The PDK used here is ASAP7 with modified .lib files: the timing, capacitance and power values were changed, while the .lef, .gds and wire RC files are unchanged. All results below are for the modified .lib, and differ from what the original PDK gives.

`src/rtl/pipe_scheduler.sv`:
```
// pipe_scheduler: game-level controller for the SpacyBird pipe slots.
// Spawns pipes at the right edge with a pseudo-random gap row, retires them
// when they leave the screen, counts score as pipes pass the bird and issues
// periodic speed-increment pulses to the pipe position counters.
//
// Ports:
//   iClk, iRst    clock, synchronous active-high reset
//   iStart        start / restart request (IDLE or HALT -> CLEAR)
//   iCollision    bird collision, ends the game (RUN -> HALT)
//   iPipeOut      per-slot "pipe has left the screen" flags
//   iPosBus       per-slot positions, slot i at [i*P_SIZE +: P_SIZE]
//   oPipeRst      one-cycle pulse resetting all pipe counters
//   oPosRst       per-slot spawn pulse (counter loads START_POS)
//   oPosMove      movement enable for all counters
//   oSpeedInc     one-cycle speed-increment pulse
//   oActive       per-slot on-screen flag
//   oGapBus       per-slot latched gap-top row, slot i at [i*GAP_W +: GAP_W]
//   oScore        score, saturating at 999
//   oGameOver     high while halted after a collision
module pipe_scheduler #(
    parameter int          N_PIPES    = 3,
    parameter int          H_TOT      = 800,
    parameter int          P_SIZE     = $clog2(H_TOT),
    parameter int          START_POS  = 150,
    parameter int          SPACING    = 60,
    parameter int          BIRD_X     = 40,
    parameter int          GAP_MIN    = 100,
    parameter int          GAP_W      = 10,
    parameter int          SCORE_STEP = 5,
    parameter logic [15:0] LFSR_SEED  = 16'hACE1
) (
    input  logic                       iClk,
    input  logic                       iRst,
    input  logic                       iStart,
    input  logic                       iCollision,
    input  logic [N_PIPES-1:0]         iPipeOut,
    input  logic [N_PIPES*P_SIZE-1:0]  iPosBus,
    output logic                       oPipeRst,
    output logic [N_PIPES-1:0]         oPosRst,
    output logic                       oPosMove,
    output logic                       oSpeedInc,
    output logic [N_PIPES-1:0]         oActive,
    output logic [N_PIPES*GAP_W-1:0]   oGapBus,
    output logic [9:0]                 oScore,
    output logic                       oGameOver
);

    localparam int IDX_W  = (N_PIPES > 1) ? $clog2(N_PIPES) : 1;
    localparam int STEP_W = (SCORE_STEP > 1) ? $clog2(SCORE_STEP) : 1;
    localparam logic [N_PIPES-1:0] ONE_N = {{(N_PIPES-1){1'b0}}, 1'b1};

    typedef enum logic [1:0] {
        S_IDLE  = 2'd0,
        S_CLEAR = 2'd1,
        S_RUN   = 2'd2,
        S_HALT  = 2'd3
    } state_t;

    // 16-bit Fibonacci LFSR step, taps 16/14/13/11
    function automatic logic [15:0] lfsr_step(input logic [15:0] l);
        return {l[14:0], l[15] ^ l[13] ^ l[12] ^ l[10]};
    endfunction

    state_t             state_r;
    logic               pipe_rst_r;
    logic               pos_move_r;
    logic               speed_inc_r;
    logic               wrap_pend_r;
    logic               game_over_r;
    logic [N_PIPES-1:0] pos_rst_r;
    logic [N_PIPES-1:0] active_r;
    logic [N_PIPES-1:0] scored_r;
    logic [GAP_W-1:0]   gap_r [N_PIPES];
    logic [9:0]         score_r;
    logic [STEP_W-1:0]  step_r;
    logic [IDX_W-1:0]   last_r;
    logic [15:0]        lfsr_r;

    logic [P_SIZE-1:0]  pos_s [N_PIPES];
    logic [P_SIZE-1:0]  last_pos_s;
    logic [N_PIPES-1:0] retire_s;
    logic [N_PIPES-1:0] free_s;
    logic [N_PIPES-1:0] spawn_oh_s;
    logic [N_PIPES-1:0] spawn_mask_s;
    logic [N_PIPES-1:0] cand_s;
    logic [N_PIPES-1:0] score_oh_s;
    logic [IDX_W-1:0]   spawn_idx_s;
    logic               spawn_s;
    logic               score_ok_s;
    logic               wrap_s;
    logic [GAP_W-1:0]   gap_new_s;

    // Spawn / retire / score decisions for the current cycle
    always_comb begin
        free_s      = ~active_r;
        // lowest set bit of the free mask picks the spawn slot
        spawn_oh_s  = free_s & (~free_s + ONE_N);
        retire_s    = active_r & iPipeOut & ~pos_rst_r;
        cand_s      = {N_PIPES{1'b0}};
        last_pos_s  = {P_SIZE{1'b0}};
        spawn_idx_s = {IDX_W{1'b0}};
        for (int i = 0; i < N_PIPES; i++) begin
            pos_s[i]    = iPosBus[i*P_SIZE +: P_SIZE];
            // a slot pulsing oPosRst still shows its previous position
            cand_s[i]   = active_r[i] & ~scored_r[i] & ~pos_rst_r[i]
                          & (pos_s[i] < P_SIZE'(BIRD_X));
            last_pos_s  = (last_r == IDX_W'(i)) ? pos_s[i] : last_pos_s;
            spawn_idx_s = spawn_idx_s | (spawn_oh_s[i] ? IDX_W'(i) : {IDX_W{1'b0}});
        end
        score_oh_s   = cand_s & (~cand_s + ONE_N);
        // a just-retired slot is still marked active here, so it cannot be
        // re-spawned before the following cycle
        spawn_s      = (pos_rst_r == {N_PIPES{1'b0}})
                       && ((active_r == {N_PIPES{1'b0}})
                           || ((last_pos_s <= P_SIZE'(START_POS - SPACING))
                               && (free_s != {N_PIPES{1'b0}})));
        spawn_mask_s = spawn_s ? spawn_oh_s : {N_PIPES{1'b0}};
        score_ok_s   = (score_oh_s != {N_PIPES{1'b0}}) && (score_r != 10'd999);
        wrap_s       = (step_r == STEP_W'(SCORE_STEP - 1));
        gap_new_s    = GAP_W'(GAP_MIN) + GAP_W'(lfsr_r[6:0]);
    end

    // Game FSM, slot bookkeeping, score and LFSR
    always_ff @(posedge iClk) begin
        if (iRst) begin
            state_r     <= S_IDLE;
            pipe_rst_r  <= 1'b0;
            pos_move_r  <= 1'b0;
            speed_inc_r <= 1'b0;
            wrap_pend_r <= 1'b0;
            game_over_r <= 1'b0;
            pos_rst_r   <= {N_PIPES{1'b0}};
            active_r    <= {N_PIPES{1'b0}};
            scored_r    <= {N_PIPES{1'b0}};
            score_r     <= 10'd0;
            step_r      <= {STEP_W{1'b0}};
            last_r      <= {IDX_W{1'b0}};
            lfsr_r      <= LFSR_SEED;
            for (int i = 0; i < N_PIPES; i++) begin
                gap_r[i] <= {GAP_W{1'b0}};
            end
        end else begin
            lfsr_r      <= lfsr_step(lfsr_r);
            pipe_rst_r  <= 1'b0;
            pos_rst_r   <= {N_PIPES{1'b0}};
            // speed pulse trails the wrapping point by one cycle
            speed_inc_r <= wrap_pend_r;
            wrap_pend_r <= 1'b0;
            case (state_r)
                S_IDLE, S_HALT: begin
                    if (iStart) begin
                        state_r     <= S_CLEAR;
                        pipe_rst_r  <= 1'b1;
                        pos_move_r  <= 1'b0;
                        game_over_r <= 1'b0;
                        speed_inc_r <= 1'b0;
                        active_r    <= {N_PIPES{1'b0}};
                        scored_r    <= {N_PIPES{1'b0}};
                        score_r     <= 10'd0;
                        step_r      <= {STEP_W{1'b0}};
                        last_r      <= {IDX_W{1'b0}};
                        for (int i = 0; i < N_PIPES; i++) begin
                            gap_r[i] <= {GAP_W{1'b0}};
                        end
                    end
                end
                S_CLEAR: begin
                    state_r    <= S_RUN;
                    pos_move_r <= 1'b1;
                end
                S_RUN: begin
                    if (iCollision) begin
                        state_r     <= S_HALT;
                        pos_move_r  <= 1'b0;
                        game_over_r <= 1'b1;
                    end else begin
                        active_r  <= (active_r & ~retire_s) | spawn_mask_s;
                        scored_r  <= (scored_r | score_oh_s) & ~spawn_mask_s;
                        pos_rst_r <= spawn_mask_s;
                        if (spawn_s) begin
                            last_r <= spawn_idx_s;
                        end
                        for (int i = 0; i < N_PIPES; i++) begin
                            if (spawn_mask_s[i]) begin
                                gap_r[i] <= gap_new_s;
                            end
                        end
                        if (score_ok_s) begin
                            score_r <= score_r + 10'd1;
                            if (wrap_s) begin
                                step_r      <= {STEP_W{1'b0}};
                                wrap_pend_r <= 1'b1;
                            end else begin
                                step_r <= step_r + STEP_W'(1);
                            end
                        end
                    end
                end
                default: begin
                    state_r <= S_IDLE;
                end
            endcase
        end
    end

    // Flatten the gap registers onto the output bus
    always_comb begin
        oGapBus = {(N_PIPES*GAP_W){1'b0}};
        for (int i = 0; i < N_PIPES; i++) begin
            oGapBus[i*GAP_W +: GAP_W] = gap_r[i];
        end
    end

    assign oPipeRst  = pipe_rst_r;
    assign oPosRst   = pos_rst_r;
    assign oPosMove  = pos_move_r;
    assign oSpeedInc = speed_inc_r;
    assign oActive   = active_r;
    assign oScore    = score_r;
    assign oGameOver = game_over_r;

endmodule
```
`config.mk`:
```
export PLATFORM = asap7
export DESIGN_NAME = pipe_scheduler
export DESIGN_NICKNAME = d
export VERILOG_FILES = /design/src/rtl/pipe_scheduler.sv
export SDC_FILE = /design/constraint.sdc
export NUM_CORES = 1
export LEC_CHECK = 0
export ABC_AREA = 1
export BC_NLDM_LIB_FILES = /design/modified/asap7sc7p5t_AO_RVT_FF_nldm_211120.lib /design/modified/asap7sc7p5t_INVBUF_RVT_FF_nldm_220122.lib /design/modified/asap7sc7p5t_OA_RVT_FF_nldm_211120.lib /design/modified/asap7sc7p5t_SIMPLE_RVT_FF_nldm_211120.lib /design/modified/asap7sc7p5t_SEQ_RVT_FF_nldm_220123.lib
export CORE_AREA = 1.5 1.5 11.6 11.8
export CORNER = BC
export CTS_BUF_LIST = BUFx8_ASAP7_75t_R
export CTS_CLUSTER_DIAMETER = 10
export CTS_CLUSTER_SIZE = 30
export DETAILED_ROUTE_END_ITERATION = 12
export DIE_AREA = 0 0 13.1 13.3
export DONT_BUFFER_PORTS = 1
export PLACE_DENSITY_LB_ADDON = 0.15
export SYNTH_ARGS = -nofsm -noshare
export SYNTH_HDL_FRONTEND = slang
export SYNTH_SLANG_ARGS = --single-unit
```
`constraint.sdc`:
```
# times in ps, capacitances in fF
create_clock -name iClk -period 1380 [get_ports iClk]
set_clock_uncertainty 15 [all_clocks]
set_input_delay 138 -clock iClk [delete_from_list [all_inputs] [get_ports iClk]]
set_output_delay 138 -clock iClk [all_outputs]
set_load 1 [all_outputs]
```
`asap7_excerpts/config.mk`:
```
# Some lines of asap7/config.mk
# A value set with ?= is a default, which the design's own settings replace.
export DONT_USE_CELLS          = *x1p*_ASAP7* *xp*_ASAP7*
export DONT_USE_CELLS          += SDF* ICG*
export IO_PLACER_H             ?= M4
export IO_PLACER_V             ?= M5
export MIN_ROUTING_LAYER       ?= M2
export MIN_CLK_ROUTING_LAYER   ?= M4
export MAX_ROUTING_LAYER       ?= M7
```
`asap7_excerpts/tech.lef`:
```
# Some lines of asap7/lef/asap7_tech_1x_201209.lef
LAYER M1
  TYPE ROUTING ;
  DIRECTION VERTICAL ;
  PITCH 0.036 ;
  WIDTH 0.018 ;
END M1
LAYER M2
  TYPE ROUTING ;
  DIRECTION HORIZONTAL ;
  WIDTH 0.018 ;
  PITCH 0.045 0.036 ;
END M2
LAYER M3
  TYPE ROUTING ;
  DIRECTION VERTICAL ;
  PITCH 0.036 ;
  WIDTH 0.018 ;
END M3
LAYER M4
  TYPE ROUTING ;
  DIRECTION HORIZONTAL ;
  PITCH 0.048 ;
  WIDTH 0.024 ;
END M4
LAYER M5
  TYPE ROUTING ;
  DIRECTION VERTICAL ;
  PITCH 0.048 ;
  WIDTH 0.024 ;
END M5
LAYER M6
  TYPE ROUTING ;
  DIRECTION HORIZONTAL ;
  PITCH 0.064 ;
  WIDTH 0.032 ;
END M6
LAYER M7
  TYPE ROUTING ;
  DIRECTION VERTICAL ;
  PITCH 0.064 ;
  WIDTH 0.032 ;
  TYPE ROUTING ;
  DIRECTION VERTICAL ;
END M7
# Some lines of asap7/lef/asap7sc7p5t_28_R_1x_220121a.lef
SITE asap7sc7p5t
  CLASS CORE ;
  SIZE 0.054 BY 0.270 ;
END asap7sc7p5t
```
`asap7_excerpts/setRC.tcl`:
```
# Some lines of asap7/setRC.tcl
# kohm/um and fF/um, for estimates until the routed wires are extracted.
set_layer_rc -layer M2 -resistance 4.62311E-02 -capacitance 1.84542E-01
set_layer_rc -layer M3 -resistance 3.63251E-02 -capacitance 1.53955E-01
set_layer_rc -layer M4 -resistance 2.03083E-02 -capacitance 1.89434E-01
set_layer_rc -layer M5 -resistance 1.93005E-02 -capacitance 1.71593E-01
set_layer_rc -layer M6 -resistance 1.18619E-02 -capacitance 1.76146E-01
set_layer_rc -layer M7 -resistance 1.25311E-02 -capacitance 1.47030E-01
set_wire_rc -signal -resistance 3.23151E-02 -capacitance 1.73323E-01
set_wire_rc -clock -resistance 5.13971E-02 -capacitance 1.44549E-01
```
`asap7_excerpts/modified/cells.lib`:
```
/* modified .lib: these are not the original PDK's values */
/* Excerpt of the modified library that the flow read. Cells: for some kinds of gate, the type with
   the most total area after synthesis. It also covers part of the worst setup path after layout.
   Delay tables are given for some arcs of that path, cut to the rows and columns near its slews and
   loads. Further tables are examples, with their first few index points only. Units and nominal
   conditions, the same in each file, are given once. Other cells, attributes and tables are
   omitted. */
/* /design/modified/asap7sc7p5t_AO_RVT_FF_nldm_211120.lib (modified) */
library (asap7sc7p5t_AO_RVT_FF_nldm_211120) {
  delay_model : table_lookup;
  capacitive_load_unit (1,ff);
  leakage_power_unit : "1pW";
  time_unit : "1ps";
  voltage_unit : "1V";
  nom_voltage : 0.77;
  lu_table_template (delay_template_7x7_x1) {
    variable_1 : input_net_transition;
    variable_2 : total_output_net_capacitance;
  }
  power_lut_template (power_template_7x7_x1) {
    variable_1 : input_transition_time;
    variable_2 : total_output_net_capacitance;
  }
  cell (AOI21x1_ASAP7_75t_R) {
    area : 0.11664;
    leakage_power () {
      value : 45.2439;
    }
    pin (Y) {
      direction : output;
      function : "(!A1 * !B) + (!A2 * !B)";
      timing () {
        related_pin : "A2";
        timing_sense : negative_unate;
        timing_type : combinational;
        cell_fall (delay_template_7x7_x1) {
          index_1 ("40, 80, 160");
          index_2 ("0.72, 1.44");
          values ( \
            "16.0442, 19.6499", \
            "19.489, 24.1373", \
            "23.2261, 29.3406" \
          );
        }
      }
      internal_power () {
        related_pin : "B";
        when : "(!A1 * !A2)";
        rise_power (power_template_7x7_x1) {
          index_1 ("5, 10, 20");
          index_2 ("0.36, 0.72, 1.44");
          values ( \
            "0.282576, 0.286736, 0.29106", \
            "0.277821, 0.280129, 0.2842", \
            "0.281514, 0.282339, 0.283821" \
          );
        }
      }
    }
    pin (A1) {
      direction : input;
      capacitance : 1.64892;
    }
    pin (A2) {
      direction : input;
      capacitance : 1.44939;
    }
    pin (B) {
      direction : input;
      capacitance : 1.65135;
    }
  }
}
/* /design/modified/asap7sc7p5t_INVBUF_RVT_FF_nldm_220122.lib (modified) */
library (asap7sc7p5t_INVBUF_RVT_FF_nldm_211120) {
  lu_table_template (delay_template_7x7_x1) {
    variable_1 : input_net_transition;
    variable_2 : total_output_net_capacitance;
  }
  cell (BUFx2_ASAP7_75t_R) {
    area : 0.0729;
    leakage_power () {
      value : 40.8799;
    }
    pin (Y) {
      direction : output;
      function : "A";
      timing () {
        related_pin : "A";
        timing_sense : positive_unate;
        timing_type : combinational;
        cell_rise (delay_template_7x7_x1) {
          index_1 ("5, 10, 20");
          index_2 ("1.44, 2.88");
          values ( \
            "19.1212, 22.5672", \
            "21.4187, 24.856", \
            "25.4905, 28.9063" \
          );
        }
      }
    }
    pin (A) {
      direction : input;
      capacitance : 0.588583;
    }
  }
  cell (INVx1_ASAP7_75t_R) {
    area : 0.04374;
    leakage_power () {
      value : 15.0035;
    }
    pin (Y) {
      direction : output;
      function : "!A";
      timing () {
        related_pin : "A";
        timing_sense : negative_unate;
        timing_type : combinational;
        cell_fall (delay_template_7x7_x1) {
          index_1 ("20, 40, 80, 160, 320");
          index_2 ("0.72, 1.44, 2.88, 5.76, 11.52, 23.04, 46.08");
          values ( \
            "7.73906, 10.5666, 14.9333, 22.0992, 35.8128, 63.4772, 118.749", \
            "9.72506, 13.5374, 19.4421, 28.3399, 42.5432, 70.1707, 125.347", \
            "12.0703, 17.186, 24.9818, 37.052, 55.1564, 83.3214, 139.014", \
            "14.6056, 21.4291, 31.8894, 47.6774, 72.2159, 108.837, 165.687", \
            "16.6048, 25.7449, 39.7793, 61.3425, 94.1752, 142.605, 215.721" \
          );
        }
      }
    }
    pin (A) {
      direction : input;
      capacitance : 0.861482;
    }
  }
  cell (INVx2_ASAP7_75t_R) {
    area : 0.05832;
    pin (Y) {
      direction : output;
      function : "!A";
      timing () {
        related_pin : "A";
        timing_sense : negative_unate;
        timing_type : combinational;
        cell_fall (delay_template_7x7_x1) {
          index_1 ("160, 320");
          index_2 ("5.76, 11.52, 23.04, 46.08");
          values ( \
            "31.2081, 47.3455, 71.8026, 108.663", \
            "39.0678, 60.751, 93.6903, 142.316" \
          );
        }
      }
    }
    pin (A) {
      direction : input;
      capacitance : 1.66377;
    }
  }
}
/* /design/modified/asap7sc7p5t_OA_RVT_FF_nldm_211120.lib (modified) */
library (asap7sc7p5t_OA_RVT_FF_nldm_211120) {
  lu_table_template (delay_template_7x7_x1) {
    variable_1 : input_net_transition;
    variable_2 : total_output_net_capacitance;
  }
  cell (OAI21x1_ASAP7_75t_R) {
    area : 0.11664;
    leakage_power () {
      value : 39.3771;
    }
    pin (Y) {
      direction : output;
      function : "(!A1 * !A2) + (!B)";
      timing () {
        related_pin : "A1";
        timing_sense : negative_unate;
        timing_type : combinational;
        cell_rise (delay_template_7x7_x1) {
          index_1 ("80, 160, 320");
          index_2 ("2.88, 5.76");
          values ( \
            "60.7081, 82.7601", \
            "80.8635, 109.739", \
            "111.588, 147.426" \
          );
        }
      }
    }
    pin (A1) {
      direction : input;
      capacitance : 1.43748;
    }
    pin (A2) {
      direction : input;
      capacitance : 1.25155;
    }
    pin (B) {
      direction : input;
      capacitance : 1.59951;
    }
  }
}
/* /design/modified/asap7sc7p5t_SIMPLE_RVT_FF_nldm_211120.lib (modified) */
library (asap7sc7p5t_SIMPLE_RVT_FF_nldm_250407) {
  lu_table_template (delay_template_7x7) {
    variable_1 : input_net_transition;
    variable_2 : total_output_net_capacitance;
  }
  power_lut_template (power_template_7x7) {
    variable_1 : input_transition_time;
    variable_2 : total_output_net_capacitance;
  }
  cell (AND2x2_ASAP7_75t_R) {
    area : 0.08748;
    cell_leakage_power : 60.3171;
    leakage_power () {
      value : 60.3171;
    }
    pin (Y) {
      direction : output;
      function : "(A * B)";
      timing () {
        related_pin : "A";
        timing_sense : positive_unate;
        timing_type : combinational;
        cell_rise (delay_template_7x7) {
          index_1 ("5, 10");
          index_2 ("1.44, 2.88");
          values ( \
            "26.974, 31.5928", \
            "28.7745, 33.3888" \
          );
        }
      }
    }
    pin (A) {
      direction : input;
      capacitance : 0.820014;
    }
    pin (B) {
      direction : input;
      capacitance : 0.836666;
    }
  }
  cell (NAND2x1_ASAP7_75t_R) {
    area : 0.08748;
    pin (Y) {
      direction : output;
      function : "(!A) + (!B)";
      timing () {
        related_pin : "B";
        timing_sense : negative_unate;
        timing_type : combinational;
        cell_rise (delay_template_7x7) {
          index_1 ("40, 80, 160");
          index_2 ("2.88, 5.76, 11.52");
          values ( \
            "37.1622, 51.975, 77.0222", \
            "50.0152, 69.6232, 99.5421", \
            "68.7775, 94.5827, 134.113" \
          );
        }
      }
    }
    pin (A) {
      direction : input;
      capacitance : 1.08977;
    }
    pin (B) {
      direction : input;
      capacitance : 1.09136;
    }
  }
  cell (NAND3x1_ASAP7_75t_R) {
    area : 0.16038;
    cell_leakage_power : 69.8643;
    leakage_power () {
      value : 69.8643;
    }
    pin (Y) {
      direction : output;
      function : "(!A) + (!B) + (!C)";
      internal_power () {
        related_pin : "C";
        rise_power (power_template_7x7) {
          index_1 ("5, 10");
          index_2 ("0.72, 1.44");
          values ( \
            "0.996677, 0.998596", \
            "0.980843, 0.982631" \
          );
        }
      }
    }
    pin (A) {
      direction : input;
      capacitance : 1.43489;
    }
    pin (B) {
      direction : input;
      capacitance : 1.39578;
    }
    pin (C) {
      direction : input;
      capacitance : 1.34674;
    }
  }
  cell (NOR2x1_ASAP7_75t_R) {
    area : 0.08748;
    cell_leakage_power : 36.2396;
    leakage_power () {
      value : 36.2396;
    }
    pin (Y) {
      direction : output;
      function : "(!A * !B)";
      timing () {
        related_pin : "A";
        timing_sense : negative_unate;
        timing_type : combinational;
        cell_rise (delay_template_7x7) {
          index_1 ("5, 10, 20");
          index_2 ("0.72, 1.44");
          values ( \
            "13.2483, 16.9369", \
            "15.628, 19.4343", \
            "18.6938, 23.232" \
          );
        }
      }
    }
    pin (A) {
      direction : input;
      capacitance : 1.47074;
    }
    pin (B) {
      direction : input;
      capacitance : 1.49066;
    }
  }
  cell (OR4x1_ASAP7_75t_R) {
    area : 0.10206;
    cell_leakage_power : 48.486;
    leakage_power () {
      value : 48.486;
    }
    pin (Y) {
      direction : output;
      function : "(A) + (B) + (C) + (D)";
      timing () {
        related_pin : "A";
        timing_sense : positive_unate;
        timing_type : combinational;
        cell_rise (delay_template_7x7) {
          index_1 ("5, 10");
          index_2 ("0.72, 1.44, 2.88");
          values ( \
            "18.3258, 22.1095, 29.2057", \
            "20.9442, 24.7325, 31.8495" \
          );
        }
      }
    }
    pin (A) {
      direction : input;
      capacitance : 0.794885;
    }
    pin (B) {
      direction : input;
      capacitance : 0.74251;
    }
    pin (C) {
      direction : input;
      capacitance : 0.740924;
    }
    pin (D) {
      direction : input;
      capacitance : 0.762836;
    }
  }
  cell (TIELOx1_ASAP7_75t_R) {
    area : 0.04374;
    cell_leakage_power : 1.01739;
    leakage_power () {
      value : 1.01739;
    }
    pin (L) {
      direction : output;
      function : "0";
    }
  }
  cell (XOR2x2_ASAP7_75t_R) {
    area : 0.16038;
    cell_leakage_power : 69.3968;
    leakage_power () {
      value : 69.3968;
    }
    pin (Y) {
      direction : output;
      function : "(A * !B) + (!A * B)";
      timing () {
        related_pin : "A";
        timing_sense : non_unate;
        timing_type : combinational;
        cell_rise (delay_template_7x7) {
          index_1 ("5, 10, 20");
          index_2 ("1.44, 2.88");
          values ( \
            "35.4411, 39.4075", \
            "37.6923, 41.6651", \
            "41.6076, 45.5837" \
          );
        }
      }
    }
    pin (A) {
      direction : input;
      capacitance : 1.19499;
    }
    pin (B) {
      direction : input;
      capacitance : 1.29809;
    }
  }
}
/* /design/modified/asap7sc7p5t_SEQ_RVT_FF_nldm_220123.lib (modified) */
library (asap7sc7p5t_SEQ_RVT_FF_nldm_220123) {
  lu_table_template (delay_template_7x7) {
    variable_1 : input_net_transition;
    variable_2 : total_output_net_capacitance;
  }
  power_lut_template (passive_power_template_7x1) {
    variable_1 : input_transition_time;
  }
  cell (DFFHQNx1_ASAP7_75t_R) {
    area : 0.2916;
    leakage_power () {
      value : 79.8699;
    }
    pin (QN) {
      direction : output;
      function : "IQN";
      timing () {
        related_pin : "CLK";
        timing_sense : non_unate;
        timing_type : rising_edge;
        cell_rise (delay_template_7x7) {
          index_1 ("10, 20, 40");
          index_2 ("2.88, 5.76");
          values ( \
            "65.6676, 79.2819", \
            "69.5393, 83.1253", \
            "75.0672, 88.6516" \
          );
        }
      }
    }
    pin (CLK) {
      direction : input;
      capacitance : 0.51679;
      internal_power () {
        when : "(!D * !QN)";
        fall_power (passive_power_template_7x1) {
          index_1 ("5, 10, 20");
          values ( \
            "0.576651, 0.571996, 0.567854" \
          );
        }
      }
    }
    pin (D) {
      direction : input;
      capacitance : 0.615136;
    }
    ff (IQN,IQNN) {
      clocked_on : "CLK";
      next_state : "!D";
    }
  }
}
```
(results with the modified .lib)
# The excerpt's cells in the synthesized netlist
[synth_cells_by_type]
columns = ["cell_type", "count", "total_area_um2"]
rows = [
  ["DFFHQNx1", 71, 20.704],
  ["NAND3x1", 47, 7.538],
  ["AOI21x1", 52, 6.065],
  ["INVx1", 110, 4.811],
  ["NAND2x1", 55, 4.811],
  ["OAI21x1", 27, 3.149],
  ["XOR2x2", 9, 1.443],
  ["BUFx2", 18, 1.312],
  ["NOR2x1", 14, 1.225],
  ["OR4x1", 8, 0.816],
  ["AND2x2", 5, 0.437],
  ["INVx2", 3, 0.175],
  ["TIELOx1", 1, 0.044],
  ["types not in the excerpt (19)", 62, 7.086],
  ["total", 482, 59.618],
]

# Slew, load and delay along the final worst setup path
# With extracted wires. A load is pins plus wire; the timer also models wire resistance, so a delay can differ from the table's value at that load.
[layout_launch]
path_kind = "flip-flop to flip-flop"
launch_clock_arrival_ps = 61.3
[layout_arcs]
columns = ["cell_type", "pins", "edge_in_out", "wire_delay_in_ps", "input_transition_ps", "fanout", "load_cap_fF", "cell_delay_ps"]
rows = [
  ["DFFHQNx1", "CLK->QN", "rise->rise", 0.0, 17.5, 4, 4.09, 74.0],
  ["INVx1", "A->Y", "rise->fall", 0.3, 50.3, 1, 2.31, 18.2],
  ["NAND2x2", "B->Y", "fall->rise", 0.2, 23.8, 7, 11.23, 42.2],
  ["INVx1", "A->Y", "rise->fall", 0.6, 75.8, 11, 15.70, 63.3],
  ["NAND2x1", "B->Y", "fall->rise", 0.6, 95.5, 7, 6.66, 79.1],
  ["INVx1", "A->Y", "rise->fall", 0.4, 99.9, 3, 3.68, 30.2],
  ["NAND2x1", "B->Y", "fall->rise", 0.2, 41.1, 4, 4.32, 44.8],
  ["INVx1", "A->Y", "rise->fall", 0.4, 80.6, 3, 4.73, 32.6],
  ["NAND3x1", "C->Y", "fall->rise", 0.4, 45.2, 11, 20.49, 123.5],
  ["INVx2", "A->Y", "rise->fall", 2.7, 229.3, 9, 14.28, 57.6],
  ["OAI21x1", "A1->Y", "fall->rise", 5.0, 89.8, 3, 5.21, 81.5],
  ["AOI21x1", "A2->Y", "rise->fall", 0.5, 124.4, 1, 0.75, 21.8],
]
[layout_capture]
t_arrival_ps = 741.6
required_time_ps = 1418.0
setup_slack_ps = 676.4

(results with the modified .lib)
==> flow_summary.toml <==
[status]
status = "finished clean"

[power]
power_frac_seq_pct = 43.0
total_power_mw = 0.1711
switching_share_pct = 36.72
switchingPower_mw = 0.06282
combPwrFrac_pct = 20.4
power.density_nw_per_um2 = 2761
clkPwrFrac_pct = 36.7
internal-power_mw = 0.1083
peakVddDrop_uv = 1043
leakage_nw = 20.54

[yosys]
ys_seq_elements = 71
post-synth-top-count-cell = "INVx1"
ys_types = 32
synth_comb_area_leader = "simple AND/OR/NAND/NOR gates"
synth_top_area_share_pct = 34.73
yosysWarnings = 1
netlist_top_cells_area = "DFFHQNx1 35%, NAND3x1 13%, AOI21x1 10%, INVx1 8.1%, NAND2x1 8.1%"
synth_largest_area_cell = "DFFHQNx1"
synth_area_per_cell_um2 = 0.1237
synth_simple_gate_area_share_pct = 29.05
yosys-top-cells-count = "110 x INVx1, 71 x DFFHQNx1, 55 x NAND2x1"
synthCells = 482
yosys_most_used_dff = "DFFHQNx1"
synth-compound-area-share_pct = 20.20
synth-xor-area-share_pct = 3.228
ys_seq_area_share_pct = 34.73
async_flop_share_pct = 0
syn_area_um2 = 59.62
synth_fa_ha_area_share_pct = 0

[layout]
fillers = 531
syn_to_final_growth_pct = 3.937
antenna_cells = 0
instances_no_fill = 554
finalNetCount = 512
drive_gt1_share_pct = 12.08

[drt]
dr.max_layer_used = "M5"
wl_m2_um = 435
antenna_left = 0
via_per_inst = 6.605
wire_per_inst_um = 2.047
dr_wl_m3_um = 525
vias = 3659
wl_um = 1134
dr.pass1.iters = 2
wl_m4_um = 101
drt_iter0_markers = 73
drcViolationCount = 0

[grt]
grt-ovfl-total = 0
grt_pass1_wl_um = 1801
first_global_vias = 3644
grtUsageTotal_pct = 8.021
grt_start_max_net_pins = 30

[cts]
cts_tree = "built"
hold_buffers = 0
cts_setup_buffers = 0
h-tree-depth = 3
numCtsBuffers = 9
ctsResizeCount = 0
clock_sinks = 71
cts.clk_slew.worst_paths_ps = 19
root_buffer = "BUFx8"
clkLatencyLatePin_ps = 64
cts_buffer_depth = 2

[floorplanning]
core.rowCount = 37
dieArea_um2 = 174.2
pin_count = 87
dieWidth_um = 13.10
design.core.area_um2 = 100.3
die_h_um = 13.30
start_util_pct = 59.42

[worst_hold_path]
hold_depth = 1
holdCritPathClass = "flip-flop to flip-flop"

[timing]
slew_headroom_pct = 22.84
rsz0062_at_grt = "no"
fin_ws_ps = 676.4
slew_violations = 0
setup-violations-final = 0
finalHoldViolCount = 0
fin_crit_sh_pct = 50.99
tightest_slew_ps = 246.9
tns_ps = 0
timing.fmax_mhz = 1421
period_needed_ps = 703.6

[worst_setup_path]
critPathKind = "flip-flop to flip-flop"
critical_path_arrival_ps = 742
cp-start-kind = "flip-flop"
cp_data_required_time_ps = 1418
path_max_fanout = 11
reg2reg_depth = 11
crit_slowest_cell = "NAND3x1"
cpPeakStageDelay_ps = 124
worstSetupEndpointType = "flip-flop"
worstPathCellList = "INVx1 > NAND2x2 > INVx1 > NAND2x1 > INVx1 > NAND2x1 > INVx1 > NAND3x1 > INVx2 > OAI21x1 > AOI21x1"
cpMostUsedCell = "INVx1"

[placed_design]
place.gp.congestion = 0.5518
dp_slack_ps = 679.5
dp.cells = 538
hpwl_um = 879.8
portBuffers = 0

[run]
cap_viol_max_count = 0
[stage by stage]
| step | area (um2) | hold WS, ps | util (%) |
|---|---|---|---|
| final | 61.97 | 33.91 | 61.76 |
| after global placement | 59.87 | 33.80 | 59.66 |
| after floorplan | 59.84 | 33.02 | - |
| after global routing | 61.97 | 36.50 | 61.76 |
| after detailed placement | 59.87 | 33.89 | 59.66 |
| after CTS | 61.97 | 34.28 | 61.76 |
[cell type report]
cell class	count	area [um2]	area share, %
multi-input cells	269	31.29	50.49
flip-flops and latches	71	20.70	33.41
inverters	117	5.365	8.659
well taps	74	2.158	3.482
clock buffers	9	1.575	2.541
clock inverters	7	0.5249	0.8471
tie cells	6	0.2624	0.4235
repair buffers	1	0.08748	0.1412
[cell families (layout without fill, tap and decap cells)]
family / Yosys count / in the layout
DFF: 71 / 71
xor gates and xnor gates: 12 / 12
AOI/OAI and AO/OA: 107 / 107
other: 1 / 6
buffers and inverters: 141 / 134
and+or+nand+nor: 150 / 150
[routing by layer]
layer	up-vias	track usage [%]
M4	60	2.883
M1	1484	-
M6	0	0
M5	0	3.193
M3	191	15.83
M7	-	0
M2	1924	17.37
[placed cells by master (no fill, tap or decap), types with 6 or more instances in the layout]
cell type  count
AO21x1        17
AOI21x1       52
BUFx8          9
DFFHQNx1      71
INVx1        111
NAND2x1       55
NAND2x2        9
NAND3x1       47
NOR2x1        14
OAI21x1       27
OR4x1          8
TIELOx1        6
XOR2x2         9
[critical path, delay by kind of cell (launching register included)]
family | cells | cell delay (ps)
flops | 1 | 74
simple gates | 4 | 290
compound gates | 2 | 103
buf+inv | 5 | 202
[registers in the layout, indices dropped and copies added, names as in the netlist]
register and flops:
oActive 3, oSpeedInc 1, oPosRst 3, state_r 2
oPipeRst 1, last_r 2, scored_r 3, oGameOver 1
step_r 3, oPosMove 1, gap_r 24, lfsr_r 16
wrap_pend_r 1, oScore 10
[power groups by stage]
stage | Clock, mW | Sequential [mW] | Combinational [mW]
3_3_place_gp | 0 | 0.0758 | 0.0348
3_5_place_dp | 0 | 0.0758 | 0.0349
6_report | 0.0628 | 0.0735 | 0.0348
4_1_cts | 0.0632 | 0.0736 | 0.0351
5_1_grt | 0.0660 | 0.0739 | 0.0367
2_1_floorplan | 0 | 0.0747 | 0.0341
[path summary, 6_finish.rpt]
kind,from,endpoint,slack [ps]
max,state_r[1],gap_r[0][21],676
min,lfsr_r[14],lfsr_r[15],34
max reg2reg,state_r[1],gap_r[0][21],676
min reg2reg,lfsr_r[14],lfsr_r[15],34
(Power assumes the default switching activity.)
